$ cat config.mk
export PLATFORM = ihp-sg13g2
export DESIGN_NAME = br_checkpoint
export DESIGN_NICKNAME = d
export VERILOG_FILES = /design/src/rtl/rv32i_types.sv /design/src/rtl/br_ckpt_mem.sv /design/src/rtl/br_checkpoint.sv
export SDC_FILE = /design/constraint.sdc
export NUM_CORES = 1
export LEC_CHECK = 0
export ABC_AREA = 1
export BUFFER_PORTS_ARGS = -buffer_cell sg13g2_buf_2
export CORE_AREA = 22 22 462 465
export DETAILED_ROUTE_END_ITERATION = 12
export DIE_AREA = 0 0 484 487
export PLACE_DENSITY = 0.82
export SLEW_MARGIN = 20
export SYNTH_ARGS = -nofsm -noshare
export SYNTH_HDL_FRONTEND = slang
export SYNTH_HIERARCHICAL = 1
export SYNTH_SLANG_ARGS = --single-unit
$ cat constraint.sdc
create_clock -name clk -period 5.2 [get_ports clk]
set_input_delay 1.04 -clock clk [delete_from_list [all_inputs] [get_ports clk]]
set_output_delay 1.04 -clock clk [all_outputs]
set_load 0.03 [all_outputs]
$ cat src/rtl/rv32i_types.sv
// -----------------------------------------------------------------------------
// rv32i_types
// Shared types for the RV32IM out-of-order core. The branch checkpoint
// snapshot struct holds the recovery state captured at each branch dispatch:
// ROB tail, free-list head and a full RAT image.
// -----------------------------------------------------------------------------
package rv32i_types;

    // Branch-mask width: one bit per in-flight branch / checkpoint slot.
    localparam int BMASK_W        = 4;

    // Snapshot field widths for the default core configuration.
    localparam int CKPT_ROB_IDX_W = 5;   // clog2(32 ROB entries)
    localparam int CKPT_FL_IDX_W  = 6;   // clog2(64 free-list entries)
    localparam int CKPT_ARCH_REGS = 32;
    localparam int CKPT_PREG_IDX  = 6;

    typedef logic [CKPT_PREG_IDX-1:0] preg_idx_t;

    typedef struct packed {
        logic [CKPT_ROB_IDX_W-1:0]           rob_tail;
        logic [CKPT_FL_IDX_W-1:0]            fl_head;
        preg_idx_t [CKPT_ARCH_REGS-1:0]      rat;
    } br_ckpt_t;

endpackage

$ cat src/rtl/br_ckpt_mem.sv
// -----------------------------------------------------------------------------
// br_ckpt_mem
// Payload storage for the branch checkpoint table: DEPTH entries of W bits,
// one synchronous write port and one asynchronous read port. The payload is
// deliberately not reset; only the valid bookkeeping in the parent is.
//   clk    in  : clock
//   we     in  : write enable
//   waddr  in  : write slot
//   wdata  in  : write payload
//   raddr  in  : read slot
//   rdata  out : read payload (combinational)
// -----------------------------------------------------------------------------
module br_ckpt_mem #(
    parameter int DEPTH = 4,
    parameter int W     = 8
) (
    input  logic                     clk,
    input  logic                     we,
    input  logic [$clog2(DEPTH)-1:0] waddr,
    input  logic [W-1:0]             wdata,
    input  logic [$clog2(DEPTH)-1:0] raddr,
    output logic [W-1:0]             rdata
);

    logic [W-1:0] mem [DEPTH];

    always_ff @(posedge clk) begin
        if (we) begin
            mem[waddr] <= wdata;
        end
    end

    assign rdata = mem[raddr];

endmodule

$ cat src/rtl/br_checkpoint.sv
// -----------------------------------------------------------------------------
// br_checkpoint
// Branch checkpoint table. Snapshots recovery state on branch dispatch and,
// on branch resolution, produces the registered resolution broadcast plus the
// restore state for a mispredict.
//   clk, rst                 : clock, asynchronous active-high reset
//   ckpt_we/bit/parent       : dispatch strobe, target slot, older-branch mask
//   ckpt_rob_tail/fl_head/rat: snapshot payload
//   res_valid/bit/mispred    : resolution from the branch unit
//   br_mispred/br_corpred    : one-cycle resolution pulses
//   br_bmask                 : surviving mask on mispredict, else 0
//   br_bit                   : resolved slot
//   rst_rob_tail/fl_head/rat : restore state (meaningful with br_mispred)
//   ckpt_live                : per-slot valid vector
// -----------------------------------------------------------------------------
module br_checkpoint
    import rv32i_types::*;
#(
    parameter int BMASK_DEPTH = BMASK_W,
    parameter int ROB_DEPTH   = 32,
    parameter int FREE_DEPTH  = 64,
    parameter int ARCH_REGS   = CKPT_ARCH_REGS,
    parameter int PREG_IDX    = CKPT_PREG_IDX
) (
    input  logic                              clk,
    input  logic                              rst,
    input  logic                              ckpt_we,
    input  logic [$clog2(BMASK_DEPTH)-1:0]    ckpt_bit,
    input  logic [BMASK_DEPTH-1:0]            ckpt_parent,
    input  logic [$clog2(ROB_DEPTH)-1:0]      ckpt_rob_tail,
    input  logic [$clog2(FREE_DEPTH)-1:0]     ckpt_fl_head,
    input  logic [ARCH_REGS*PREG_IDX-1:0]     ckpt_rat,
    input  logic                              res_valid,
    input  logic [$clog2(BMASK_DEPTH)-1:0]    res_bit,
    input  logic                              res_mispred,
    output logic                              br_mispred,
    output logic                              br_corpred,
    output logic [BMASK_DEPTH-1:0]            br_bmask,
    output logic [$clog2(BMASK_DEPTH)-1:0]    br_bit,
    output logic [$clog2(ROB_DEPTH)-1:0]      rst_rob_tail,
    output logic [$clog2(FREE_DEPTH)-1:0]     rst_fl_head,
    output logic [ARCH_REGS*PREG_IDX-1:0]     rst_rat,
    output logic [BMASK_DEPTH-1:0]            ckpt_live
);

    localparam int B     = $clog2(BMASK_DEPTH);
    localparam int RT_W  = $clog2(ROB_DEPTH);
    localparam int FH_W  = $clog2(FREE_DEPTH);
    localparam int RAT_W = ARCH_REGS * PREG_IDX;

    logic [BMASK_DEPTH-1:0] valid_reg, valid_next;
    logic [BMASK_DEPTH-1:0] parent_reg  [BMASK_DEPTH];
    logic [BMASK_DEPTH-1:0] parent_next [BMASK_DEPTH];

    logic                   res_hit, mis_hit, cor_hit, wr_en;
    logic [BMASK_DEPTH-1:0] res_onehot, cor_clear;
    br_ckpt_t               wr_data, rd_data;

    logic                   br_mispred_reg, br_corpred_reg;
    logic [BMASK_DEPTH-1:0] br_bmask_reg;
    logic [B-1:0]           br_bit_reg;
    logic [RT_W-1:0]        rst_rob_tail_reg;
    logic [FH_W-1:0]        rst_fl_head_reg;
    logic [RAT_W-1:0]       rst_rat_reg;

    // Resolutions of already-invalid slots (squashed wrong-path branches)
    // are dropped here, so they neither pulse nor touch the table.
    assign res_hit    = res_valid && valid_reg[res_bit];
    assign mis_hit    = res_hit && res_mispred;
    assign cor_hit    = res_hit && !res_mispred;
    // A branch dispatched alongside a mispredict is younger, hence wrong-path.
    assign wr_en      = ckpt_we && !mis_hit;
    assign res_onehot = BMASK_DEPTH'(1) << res_bit;
    assign cor_clear  = cor_hit ? res_onehot : '0;

    assign wr_data.rob_tail = ckpt_rob_tail;
    assign wr_data.fl_head  = ckpt_fl_head;
    assign wr_data.rat      = ckpt_rat;

    generate
        for (genvar gi = 0; gi < BMASK_DEPTH; gi++) begin : g_slot
            localparam logic [B-1:0]           SLOT = B'(gi);
            localparam logic [BMASK_DEPTH-1:0] SELF = BMASK_DEPTH'(1) << gi;
            logic load, kill;

            assign load = wr_en && (ckpt_bit == SLOT);
            // Resolved slot always retires; on mispredict every younger
            // dependant (parent bit set) is squashed with it.
            assign kill = (res_hit && (res_bit == SLOT))
                       || (mis_hit && parent_reg[gi][res_bit]);
            assign valid_next[gi]  = load | (valid_reg[gi] & ~kill);
            // A correct resolution in the same cycle as dispatch must not
            // leave a stale bit in the new slot's parent mask.
            assign parent_next[gi] = load ? (ckpt_parent & ~cor_clear & ~SELF)
                                          : (parent_reg[gi] & ~cor_clear);
        end
    endgenerate

    br_ckpt_mem #(
        .DEPTH (BMASK_DEPTH),
        .W     ($bits(br_ckpt_t))
    ) u_mem (
        .clk   (clk),
        .we    (wr_en),
        .waddr (ckpt_bit),
        .wdata (wr_data),
        .raddr (res_bit),
        .rdata (rd_data)
    );

    always_ff @(posedge clk or posedge rst) begin
        if (rst) begin
            valid_reg        <= '0;
            parent_reg       <= '{default: '0};
            br_mispred_reg   <= 1'b0;
            br_corpred_reg   <= 1'b0;
            br_bmask_reg     <= '0;
            br_bit_reg       <= '0;
            rst_rob_tail_reg <= '0;
            rst_fl_head_reg  <= '0;
            rst_rat_reg      <= '0;
        end else begin
            valid_reg        <= valid_next;
            parent_reg       <= parent_next;
            br_mispred_reg   <= mis_hit;
            br_corpred_reg   <= cor_hit;
            br_bmask_reg     <= mis_hit ? parent_reg[res_bit] : '0;
            br_bit_reg       <= res_hit ? res_bit : '0;
            rst_rob_tail_reg <= mis_hit ? rd_data.rob_tail : '0;
            rst_fl_head_reg  <= mis_hit ? rd_data.fl_head  : '0;
            rst_rat_reg      <= mis_hit ? rd_data.rat      : '0;
        end
    end

    // Dispatching into a live slot means the allocator handed out a busy bit.
    assert property (@(posedge clk) disable iff (rst)
        (wr_en && !(cor_hit && (res_bit == ckpt_bit))) |-> !valid_reg[ckpt_bit]);

    assign br_mispred   = br_mispred_reg;
    assign br_corpred   = br_corpred_reg;
    assign br_bmask     = br_bmask_reg;
    assign br_bit       = br_bit_reg;
    assign rst_rob_tail = rst_rob_tail_reg;
    assign rst_fl_head  = rst_fl_head_reg;
    assign rst_rat      = rst_rat_reg;
    assign ckpt_live    = valid_reg;

endmodule

==> out/qor.csv, run 1 <==
metric,value,unit
Layout Nets,7933,
Clock Path Buffers,4,
final setup skew,0.0159,ns
Root Buffer,buf_16,
Crit Path Category,primary input to register,
crit-path max FO,8,
top post-synthesis cells by area,"dfrbpq_1 48%, nand2_2 16%, nand2_1 12%, buf_16 8.3%, nor2b_1 4.5%",
number of DRC markers in iteration 0,2327,
Synth area leader,dfrbpq_1,
Vias,41900,
die width,484,um
Metal4 routed WL,6.15,mm
first-pass GRT wire length,309,mm
max-fanout violation count,1,
cts hold-fix bufs,0,
crit path launch type,primary input,
final setup vio count,0,
RSZ-0062 raised after global routing,false,
"slowest stage delay, CP",0.71,ns
final worst setup slack,1.75,ns
flip-flop and latch count after synthesis,1043,
DPL Wire Length,157,mm
leading cell type by number of instances after synthesis,nand2_1,
DRT Metal2 WL,109,mm
Routed Antenna Nets,0,
vias in the first global route,43000,
Peak Freq,290,MHz
Initial Util,54.4,%
I/O Buffers,430,
final wirelength,203,mm
post-synth top area share,48.3,%
pre-CTS WS,1.21,ns
post-CTS sizing,0,
data required time of the critical path,5.50,ns
Max Cap Viol,0,
Fin. Hold Viols,0,
total track usage,10.9,%
Synth cell types,24,
"Period Utilization, post-route",66.4,%
Pre-antenna DRT Iters,5,
pwr/cell area,201,nW/um2
CP max-delay cell,nand3_1,
diodes inserted,0,
max reg flops,812,
crit path DAT,3.75,ns
nature of the critical path endpoint,register,
Syn Inst Count,6080,
overall die height,487,um
Relative slew margins,71.6,%
failing checks,fanout limit,
fin util,59.4,%
Fin Setup TNS,0,ns
worst-path cell chain,buf_2 -> buf_1 -> inv_4 -> nand2_2 -> nor2b_1 -> nor2_2 -> nand2_1 -> nand3_1 -> inv_1 -> nor2b_1 -> nand3_1 -> buf_8 -> buf_2 -> buf_2 -> buf_1 -> nand2_2 -> nand2_2,
post-CTS setup buffers,0,
top post-synthesis cells by count,"1720 x nand2_1, 1574 x nand2_2, 1043 x dfrbpq_1",
Layout area overhead,9.20,%
Least-Margin Pin Slew,0.711,ns
number of top-level pins,431,
Worst-path clk slew,0.02,ns
Lkg Pwr,5710,nW
Placer Congestion,0.544,
peak supply drop,7430,uV
Metal3 WL post-DR,88.5,mm
total CTS buffers,180,
sequential fraction of the synthesis area,48.3,%
cell area after synthesis,106000,um2
CTS H-tree depth,5,
Routed WL per cell,26.3,um
# DRC,0,
Ys Warns,4,
gr ovfl total,0,
Tap Count,0,
die area,236000,um2
vias per inst,5.43,
initial antenna violation count,1,
most common flop cell mapped by yosys,dfrbpq_1,
Sink Count,1043,
outcome,"complete, but fails checks",
largest net degree at the start of global routing,17,
clock insertion delay at the later pin of the skew report,0.42,ns
TritonCTS clock tree,built,
FP Rows,117,
Slew Limit Fails,0,
fin crit period,3.45,ns
HP Class,register to register,
ratio of cells with drive above 1 in the final layout,30.2,%
Synth Area per Inst,17.4,um2
CORE AREA,194000,um2
[area by class of cell]
type,count,area (um2)
fill,10000,78900
multi-input combinational,4604,41500
timing repair buffer,1051,8510
sequential,1043,51100
tie,812,5890
inverter,25,174
clock buffer,184,8350
[per-layer routing]
layer / up-vias / part of all wire, % / track usage, %
Metal1: 22000 / - / -
Metal2: 19000 / 53 / 27.2
Metal3: 921 / 44 / 17.3
Metal4: 8 / 3.0 / 0.0867
Metal5: - / 0.025 / 0
[critical path: cells and delay by family]
kind | cells | cell delay [ns]
buffers and inverters | 8 | 1.16
and+or+nand+nor | 9 | 1.52
[layout by cell type (no fill, tap or decap), types with 8 or more instances in the layout]
cell / count
nor2b_2: 104
nand3_1: 414
a21oi_1: 9
o21ai_1: 8
nor2b_1: 529
buf_16: 184
buf_2: 446
nor2_2: 9
nand2_1: 1720
nand2_2: 1574
tiehi: 812
a22oi_1: 8
dfrbpq_1: 1043
buf_1: 598
inv_1: 18
nor2_1: 215
[path summary, 6_finish.rpt]
kind                                     from           endpoint  slack (ns)  depth (start not counted)
worst min-delay path            parent_reg[9]      parent_reg[9]        0.28                          2
min in group asynchronous                 rst        rst_rat[79]        1.11                          2
worst max-delay path               res_bit[0]  u_mem/mem[1][193]        1.75                         17
max in group asynchronous                 rst       rst_rat[172]        2.90                          6
worst min register to register  parent_reg[9]      parent_reg[9]        0.28                          2
worst max register to register   ckpt_live[3]  u_mem/mem[1][193]        2.50                         13
[power breakdown]
part	total, mW	internal [mW]	switching (mW)
Combinational	2.58	1.17	1.41
Sequential	12.9	12.4	0.514
Clock	7.67	5.15	2.52
[logic make-up (layout without fill, tap and decap cells)]
group / after synthesis / after routing / synth area share [%]
AOI/OAI and AO/OA: 26 / 26 / 0.241
buffers and inverters: 432 / 1260 / 12.5
DFF: 1043 / 1043 / 48.3
other: 1 / 812 / 0.00686
and+or+nand+nor: 4578 / 4578 / 39.0
[stage by stage]
step                      hold WS [ns]  cells  area, um2  power [mW]
after floorplan                  0.259   6891     112000        15.2
after global placement           0.275   7535     107000        15.4
after detailed placement         0.272   7535     107000        15.5
after CTS                        0.280   7719     116000        23.2
after global routing             0.291   7719     116000        23.9
final                            0.281   7719     116000        23.2
Power figures use the tool's default switching activity.
==> run 2, diff against run 1 <==
- ABC_AREA: 1 -> 0
- CORE_AREA: 22 22 462 465 -> 22 22 414 417
- DIE_AREA: 0 0 484 487 -> 0 0 436 439
- PLACE_DENSITY: 0.82 -> 0.81
- clock period: 5.2 -> 3.1 ns (I/O delays scaled with it)
==> run 2 against run 1 <==
  * The run still ends with fanout limit unresolved
  * Clock power grew 66%
  * Flip-flop and latch count is the same
  * Sequential power grew 76%
  * Non-clock buffer count shrank 316
  * Count of clock-buffer cells in the layout shrank 1
  * First-iteration DRC count shrank 61%
  * Routed wire length shrank 31%
  * Critical path depth shrank 6
  * Synthesized cell count shrank 58%
  * Utilization grew 3.7 points
  * Via count shrank 43%
  * Critical path type unchanged
==> out/qor.csv, run 2 <==
metric,value,unit,change
outcome,"complete, but fails checks",,unchanged
failing checks,fanout limit,,unchanged
Metal4 routed WL,1.47,mm,was 6.15 mm
CORE AREA,154000,um2,was 194000 um2
Worst R2R Start,ckpt_live[2],,was ckpt_live[3]
largest net degree at the start of global routing,17,,unchanged
Slew Limit Fails,0,,unchanged
die width,436,um,was 484 um
Synth Area per Inst,31.8,um2,was 17.4 um2
# DRC,0,,unchanged
Tap Count,0,,unchanged
Routed Antenna Nets,0,,unchanged
overall die height,439,um,was 487 um
most common flop cell mapped by yosys,dfrbpq_1,,unchanged
"commonest non-fill, non-tap cell in the layout",dfrbpq_1,,was nand2_1
Sink Count,1043,,unchanged
cts hold-fix bufs,0,,unchanged
pwr/cell area,403,nW/um2,was 201 nW/um2
number of top-level pins,431,,unchanged
final setup vio count,0,,unchanged
Crit. Startpoint,res_bit[0],,unchanged
crit path DAT,2.53,ns,was 3.75 ns
Vias,23700,,was 41900
total CTS buffers,180,,unchanged
max reg flops,812,,unchanged
post-CTS sizing,0,,unchanged
Synth area leader,dfrbpq_1,,unchanged
most frequent cells in the layout,"1043 x dfrbpq_1, 828 x mux2_1, 812 x tiehi, 468 x buf_2, 253 x buf_1",,"was 1720 x nand2_1, 1574 x nand2_2, 1043 x dfrbpq_1, 812 x tiehi, 598 x buf_1"
Synth cell types,25,,was 24
DPL Wire Length,107,mm,was 157 mm
Worst-path clk slew,0.02,ns,about the same
vias in the first global route,26600,,was 43000
top post-synthesis cells by area,"dfrbpq_1 63%, mux2_1 19%, mux4_1 9.8%, buf_16 2.7%, and2_1 2.5%",,"was dfrbpq_1 48%, nand2_2 16%, nand2_1 12%, buf_16 8.3%, nor2b_1 4.5%"
Peak Freq,444,MHz,
Relative slew margins,80.4,%,was 71.6%
Least-Margin Pin Slew,0.491,ns,was 0.711 ns
max-fanout violation count,1,,unchanged
final setup skew,0.0105,ns,was 0.0159 ns
Ys Warns,4,,unchanged
Lkg Pwr,4390,nW,was 5710 nW
fin crit period,2.25,ns,
post-synth top area share,63.4,%,was 48.3%
cell area after synthesis,80600,um2,was 106000 um2
die area,191000,um2,was 236000 um2
flip-flop and latch count after synthesis,1043,,unchanged
DRT Metal2 WL,77.3,mm,was 109 mm
number of DRC markers in iteration 0,907,,was 2327
post-CTS setup buffers,0,,unchanged
ratio of cells with drive above 1 in the final layout,16.4,%,was 30.2%
Fin Setup TNS,0,ns,unchanged
initial antenna violation count,0,,was 1
I/O Buffers,430,,unchanged
data required time of the critical path,3.38,ns,was 5.50 ns
Root Buffer,buf_16,,unchanged
TritonCTS clock tree,built,,unchanged
sequential fraction of the synthesis area,63.4,%,was 48.3%
clock insertion delay at the later pin of the skew report,0.40,ns,was 0.42 ns
total track usage,9.40,%,was 10.9%
diodes inserted,0,,unchanged
RSZ-0062 raised after global routing,false,,unchanged
Routed WL per cell,34.3,um,was 26.3 um
vias per inst,5.77,,was 5.43
final wirelength,141,mm,was 203 mm
Layout Nets,4315,,was 7933
CTS H-tree depth,5,,unchanged
first-pass GRT wire length,209,mm,was 309 mm
Initial Util,52.4,%,was 54.4%
FP Rows,104,,was 117
peak supply drop,4570,uV,was 7430 uV
Clock Path Buffers,4,,unchanged
crit path launch type,primary input,,unchanged
Metal3 WL post-DR,62.0,mm,was 88.5 mm
top post-synthesis cells by count,"1043 x dfrbpq_1, 828 x mux2_1, 220 x and2_1",,"was 1720 x nand2_1, 1574 x nand2_2, 1043 x dfrbpq_1"
"Period Utilization, post-route",72.6,%,
nature of the critical path endpoint,register,,unchanged
Crit Path Category,primary input to register,,unchanged
Fin. Hold Viols,0,,unchanged
Syn Inst Count,2537,,was 6080
HP Class,register to register,,unchanged
fill count,6599,,was 10000
leading cell type by number of instances after synthesis,dfrbpq_1,,was nand2_1
fin util,63.1,%,was 59.4%
Pre-antenna DRT Iters,4,,was 5
Placer Congestion,0.544,,about the same
Layout area overhead,20.6,%,was 9.20%
crit-path max FO,8,,unchanged
Worst Hold Launch,parent_reg[12],,was parent_reg[9]
gr ovfl total,0,,unchanged
Max Cap Viol,0,,unchanged
-- run 2: changes by cell type after synthesis, moves of 104 or more --
cell / delta
nand2_1: -1712
nand2_2: -1574
mux2_1: +828
nor2b_1: -509
nand3_1: -408
and2_1: +220
nor2_1: -210
mux4_1: +207
buf_16: -145
nor2b_2: -104
-- run 2: worst paths after layout --
check / cells after the start / end / slack, ns
min: 1 / parent_reg[12] / 0.31
max reg2reg: 10 / u_mem/mem[2][118] / 0.98
min in group asynchronous: 3 / rst_rat[146] / 0.74
max: 11 / u_mem/mem[2][118] / 0.85
max in group asynchronous: 6 / rst_rat[15] / 1.65
min reg2reg: 1 / parent_reg[12] / 0.31
-- run 2: cell type report --
cell class                 instances  area [um2]  area share, %
tie                              812        5890           6.06
sequential                      1043       51100           52.6
clock buffer                     183        8300           8.54
timing repair buffer             735        6330           6.51
multi-input combinational       1320       25500           26.3
inverter                           7        43.5         0.0448
clock inverter                     2        16.3         0.0168
-- run 2: cell families (layout without fill, tap and decap cells) --
logic type | after synthesis | after routing | share of synthesized area (%)
flops | 1043 | 1043 | 63.4
other cells | 1 | 812 | 0.00900
simple gates | 275 | 275 | 3.13
buf+inv | 173 | 927 | 4.92
compound gates | 10 | 10 | 0.137
mux | 1035 | 1035 | 28.4
-- run 2: metal layers --
metal   vias up  global-route usage, %  part of all wire (%)
Metal2    10800                   23.3                    55
Metal1    12600                      -                     -
Metal3      192                   15.0                    44
Metal5        -                      0                 0.023
Metal4        4                 0.0970                   1.0
-- run 2: report_power, final --
part           total, mW  internal (mW)  switching (mW)
Combinational       3.79           2.29            1.50
Sequential          22.7           21.8           0.977
Clock               12.7           8.59            4.06
-- run 2: worst max-delay path, stage by stage --
cell and delay (ns):
buf_2 0.10, mux2_1 0.20, nand4_1 0.12, nand2_1 0.21, nor2_1 0.17, inv_2 0.07
nor3_2 0.22, buf_8 0.16, buf_1 0.23, buf_2 0.23, mux2_1 0.19
-- run 2: per-stage QoR --
stage / power (mW) / cells / hold WS [ns] / setup slack, ns / area (um2)
after CTS: 39.3 / 4102 / 0.313 / 0.931 / 97200
after floorplan: 25.5 / 3348 / 0.269 / 0.292 / 86500
after detailed placement: 26.6 / 3917 / 0.305 / 0.435 / 88900
final: 39.2 / 4102 / 0.311 / 0.850 / 97200
after global routing: 40.3 / 4102 / 0.319 / 0.805 / 97200
after global placement: 26.5 / 3917 / 0.292 / 0.480 / 88900
==> run 3, diff against run 2 <==
- CORE_AREA: 22 22 414 417 -> 22 22 396 399
- DIE_AREA: 0 0 436 439 -> 0 0 418 421
- PLACE_DENSITY: 0.81 -> 0.84
- clock period: 3.1 -> 2.3 ns (I/O delays scaled with it)
==> run 3 against run 2 <==
  * The flow still finishes with violations (fanout limit)
  * Flip-flop and latch count did not move
  * Clock power rose by 35%
  * Global-route usage rose by 1.1 points
  * Cell area rose by 0.22%
  * Sequential power rose by 35%
  * Largest power group unchanged
  * Power rose by 35%
  * Die area fell by 8.1%
  * Critical endpoint is now u_mem/mem[0][109]
  * Utilization rose by 6.5 points
  * Via count rose by 2.4%
  * Worst hold slack got worse by 0.041 ns
==> out/qor.csv, run 3 (synthesis results as in run 2) <==
metric,value,unit,change
CORE AREA,140000,um2,was 154000 um2
"commonest non-fill, non-tap cell in the layout",dfrbpq_1,,unchanged
crit path DAT,2.35,ns,was 2.53 ns
sw frac,16.9,%,was 16.7%
max reg flops,812,,unchanged
number of DRC markers in iteration 0,919,,was 907
FP Rows,99,,was 104
Non-Filler Instances,4113,,was 4102
gr ovfl total,0,,unchanged
Post-DP Area,89100,um2,was 88900 um2
vias in the first global route,26800,,was 26600
post-route cell area,97400,um2,was 97200 um2
Fin Setup TNS,0,ns,unchanged
Pre-antenna DRT Iters,5,,was 4
final wirelength,145,mm,was 141 mm
vias per inst,5.89,,was 5.77
most frequent cells in the layout,"1043 x dfrbpq_1, 828 x mux2_1, 812 x tiehi, 494 x buf_2, 236 x buf_1",,"was 1043 x dfrbpq_1, 828 x mux2_1, 812 x tiehi, 468 x buf_2, 253 x buf_1"
# DRC,0,,unchanged
"Period Utilization, post-route",90.0,%,
overall die height,421,um,was 439 um
Tap Count,0,,unchanged
Placer Congestion,0.563,,was 0.544
max-fanout violation count,1,,unchanged
Crit Path Category,primary input to register,,unchanged
failing checks,fanout limit,,unchanged
Clock Path Buffers,4,,unchanged
HP Class,primary input to register,,was register to register
fin util,69.6,%,was 63.1%
Max Cap Viol,0,,unchanged
Initial Util,57.6,%,was 52.4%
Comb pwr share,9.8,%,was 9.7%
Slew Limit Fails,0,,unchanged
TritonCTS clock tree,built,,unchanged
diodes inserted,0,,unchanged
final setup vio count,0,,unchanged
internal power,44.1,mW,was 32.7 mW
Reg power frac,57.9,%,was 58.0%
Fin. Hold Viols,0,,unchanged
data required time of the critical path,2.58,ns,was 3.38 ns
Routed Antenna Nets,0,,unchanged
placed insts,3929,,was 3917
worst-path cell chain,buf_2 -> mux2_1 -> nand4_1 -> nand2_1 -> nor2_1 -> inv_2 -> nor3_2 -> buf_8 -> buf_8 -> buf_2 -> buf_1 -> mux2_1,,was buf_2 -> mux2_1 -> nand4_1 -> nand2_1 -> nor2_1 -> inv_2 -> nor3_2 -> buf_8 -> buf_1 -> buf_2 -> mux2_1
Worst R2R Setup Slack,0.25,ns,was 0.98 ns
Lkg Pwr,3540,nW,was 4390 nW
initial antenna violation count,0,,unchanged
I/O Buffers,430,,unchanged
final setup skew,0.0135,ns,was 0.0105 ns
total track usage,10.5,%,was 9.40%
Vias,24200,,was 23700
crit path launch type,primary input,,unchanged
Worst-path clk slew,0.02,ns,about the same
fin crit period,2.07,ns,
"slowest stage delay, CP",0.28,ns,was 0.23 ns
first-pass GRT wire length,215,mm,was 209 mm
ratio of cells with drive above 1 in the final layout,17.0,%,was 16.4%
outcome,"complete, but fails checks",,unchanged
RSZ-0062 raised after global routing,false,,unchanged
Routed WL per cell,35.3,um,was 34.3 um
peak supply drop,9270,uV,was 4570 uV
Layout area overhead,20.9,%,was 20.6%
CTS H-tree depth,5,,unchanged
Sink Count,1043,,unchanged
die area,176000,um2,was 191000 um2
CP max-delay cell,buf_1,,unchanged
total CTS buffers,180,,unchanged
Peak Freq,483,MHz,
pwr/cell area,544,nW/um2,was 403 nW/um2
switching power total,8.96,mW,was 6.54 mW
Least-Margin Pin Slew,0.483,ns,was 0.491 ns
nature of the critical path endpoint,register,,unchanged
clock insertion delay at the later pin of the skew report,0.41,ns,was 0.40 ns
number of top-level pins,431,,unchanged
Clk pwr share,32.3,%,about the same
largest net degree at the start of global routing,17,,unchanged
DPL Wire Length,109,mm,was 107 mm
Layout Nets,4327,,was 4315
post-CTS setup buffers,0,,unchanged
fill count,5307,,was 6599
cts hold-fix bufs,0,,unchanged
die width,418,um,was 436 um
Total Power,53.1,mW,was 39.2 mW
Root Buffer,buf_16,,unchanged
Relative slew margins,80.7,%,was 80.4%
post-CTS sizing,0,,unchanged
crit-path max FO,8,,unchanged
[run 3: path summary, 6_finish.rpt]
path,from,to,depth (start not counted)
max in group asynchronous,rst,rst_rat[143],5
setup / recovery,res_bit[0],u_mem/mem[0][109],12
hold reg to reg,parent_reg[12],parent_reg[12],1
setup reg to reg,ckpt_live[1],u_mem/mem[0][109],11
hold / removal,ckpt_rob_tail[1],u_mem/mem[2][199],2
min in group asynchronous,rst,rst_rat[169],3
[run 3: worst max-delay path, delay by kind of cell]
kind | cells | cell delay (ns)
AND/OR/NAND/NOR | 4 | 0.59
multiplexers | 2 | 0.44
buffers and inverters | 6 | 0.85
[run 3: layer usage]
layer   vias up  routed length (um)  global-route usage (%)
Metal1    12700                   -                       -
Metal2    11300               80200                    26.1
Metal3      227               63100                    16.6
Metal4        4                1640                  0.0668
Metal5        -                  12                       0
[run 3: power groups by stage]
stage,combinational [mW],sequential (mW),clock [mW]
5_1_grt,5.59,31.0,17.9
3_3_place_gp,4.98,30.7,0
4_1_cts,5.19,30.7,17.2
6_report,5.20,30.7,17.1
2_1_floorplan,3.73,30.6,0
3_5_place_dp,5.11,30.9,0
[run 3: area by class of cell]
cell class / count / area (um2) / share of cell area [%]
Multi-Input combinational cell: 1320 / 25500 / 26.2
Clock buffer: 184 / 8350 / 8.57
Timing Repair Buffer: 747 / 6510 / 6.68
Inverter: 7 / 47.2 / 0.0484
Sequential cell: 1043 / 51100 / 52.4
Tie cell: 812 / 5890 / 6.05
[run 3: stage by stage]
stage / setup slack (ns) / hold WS, ns
floorplan: 0.388 / 0.269
global placement: 0.0665 / 0.291
detailed placement: -0.147 / 0.300
CTS: 0.259 / 0.173
global route: 0.109 / 0.183
finish: 0.229 / 0.269
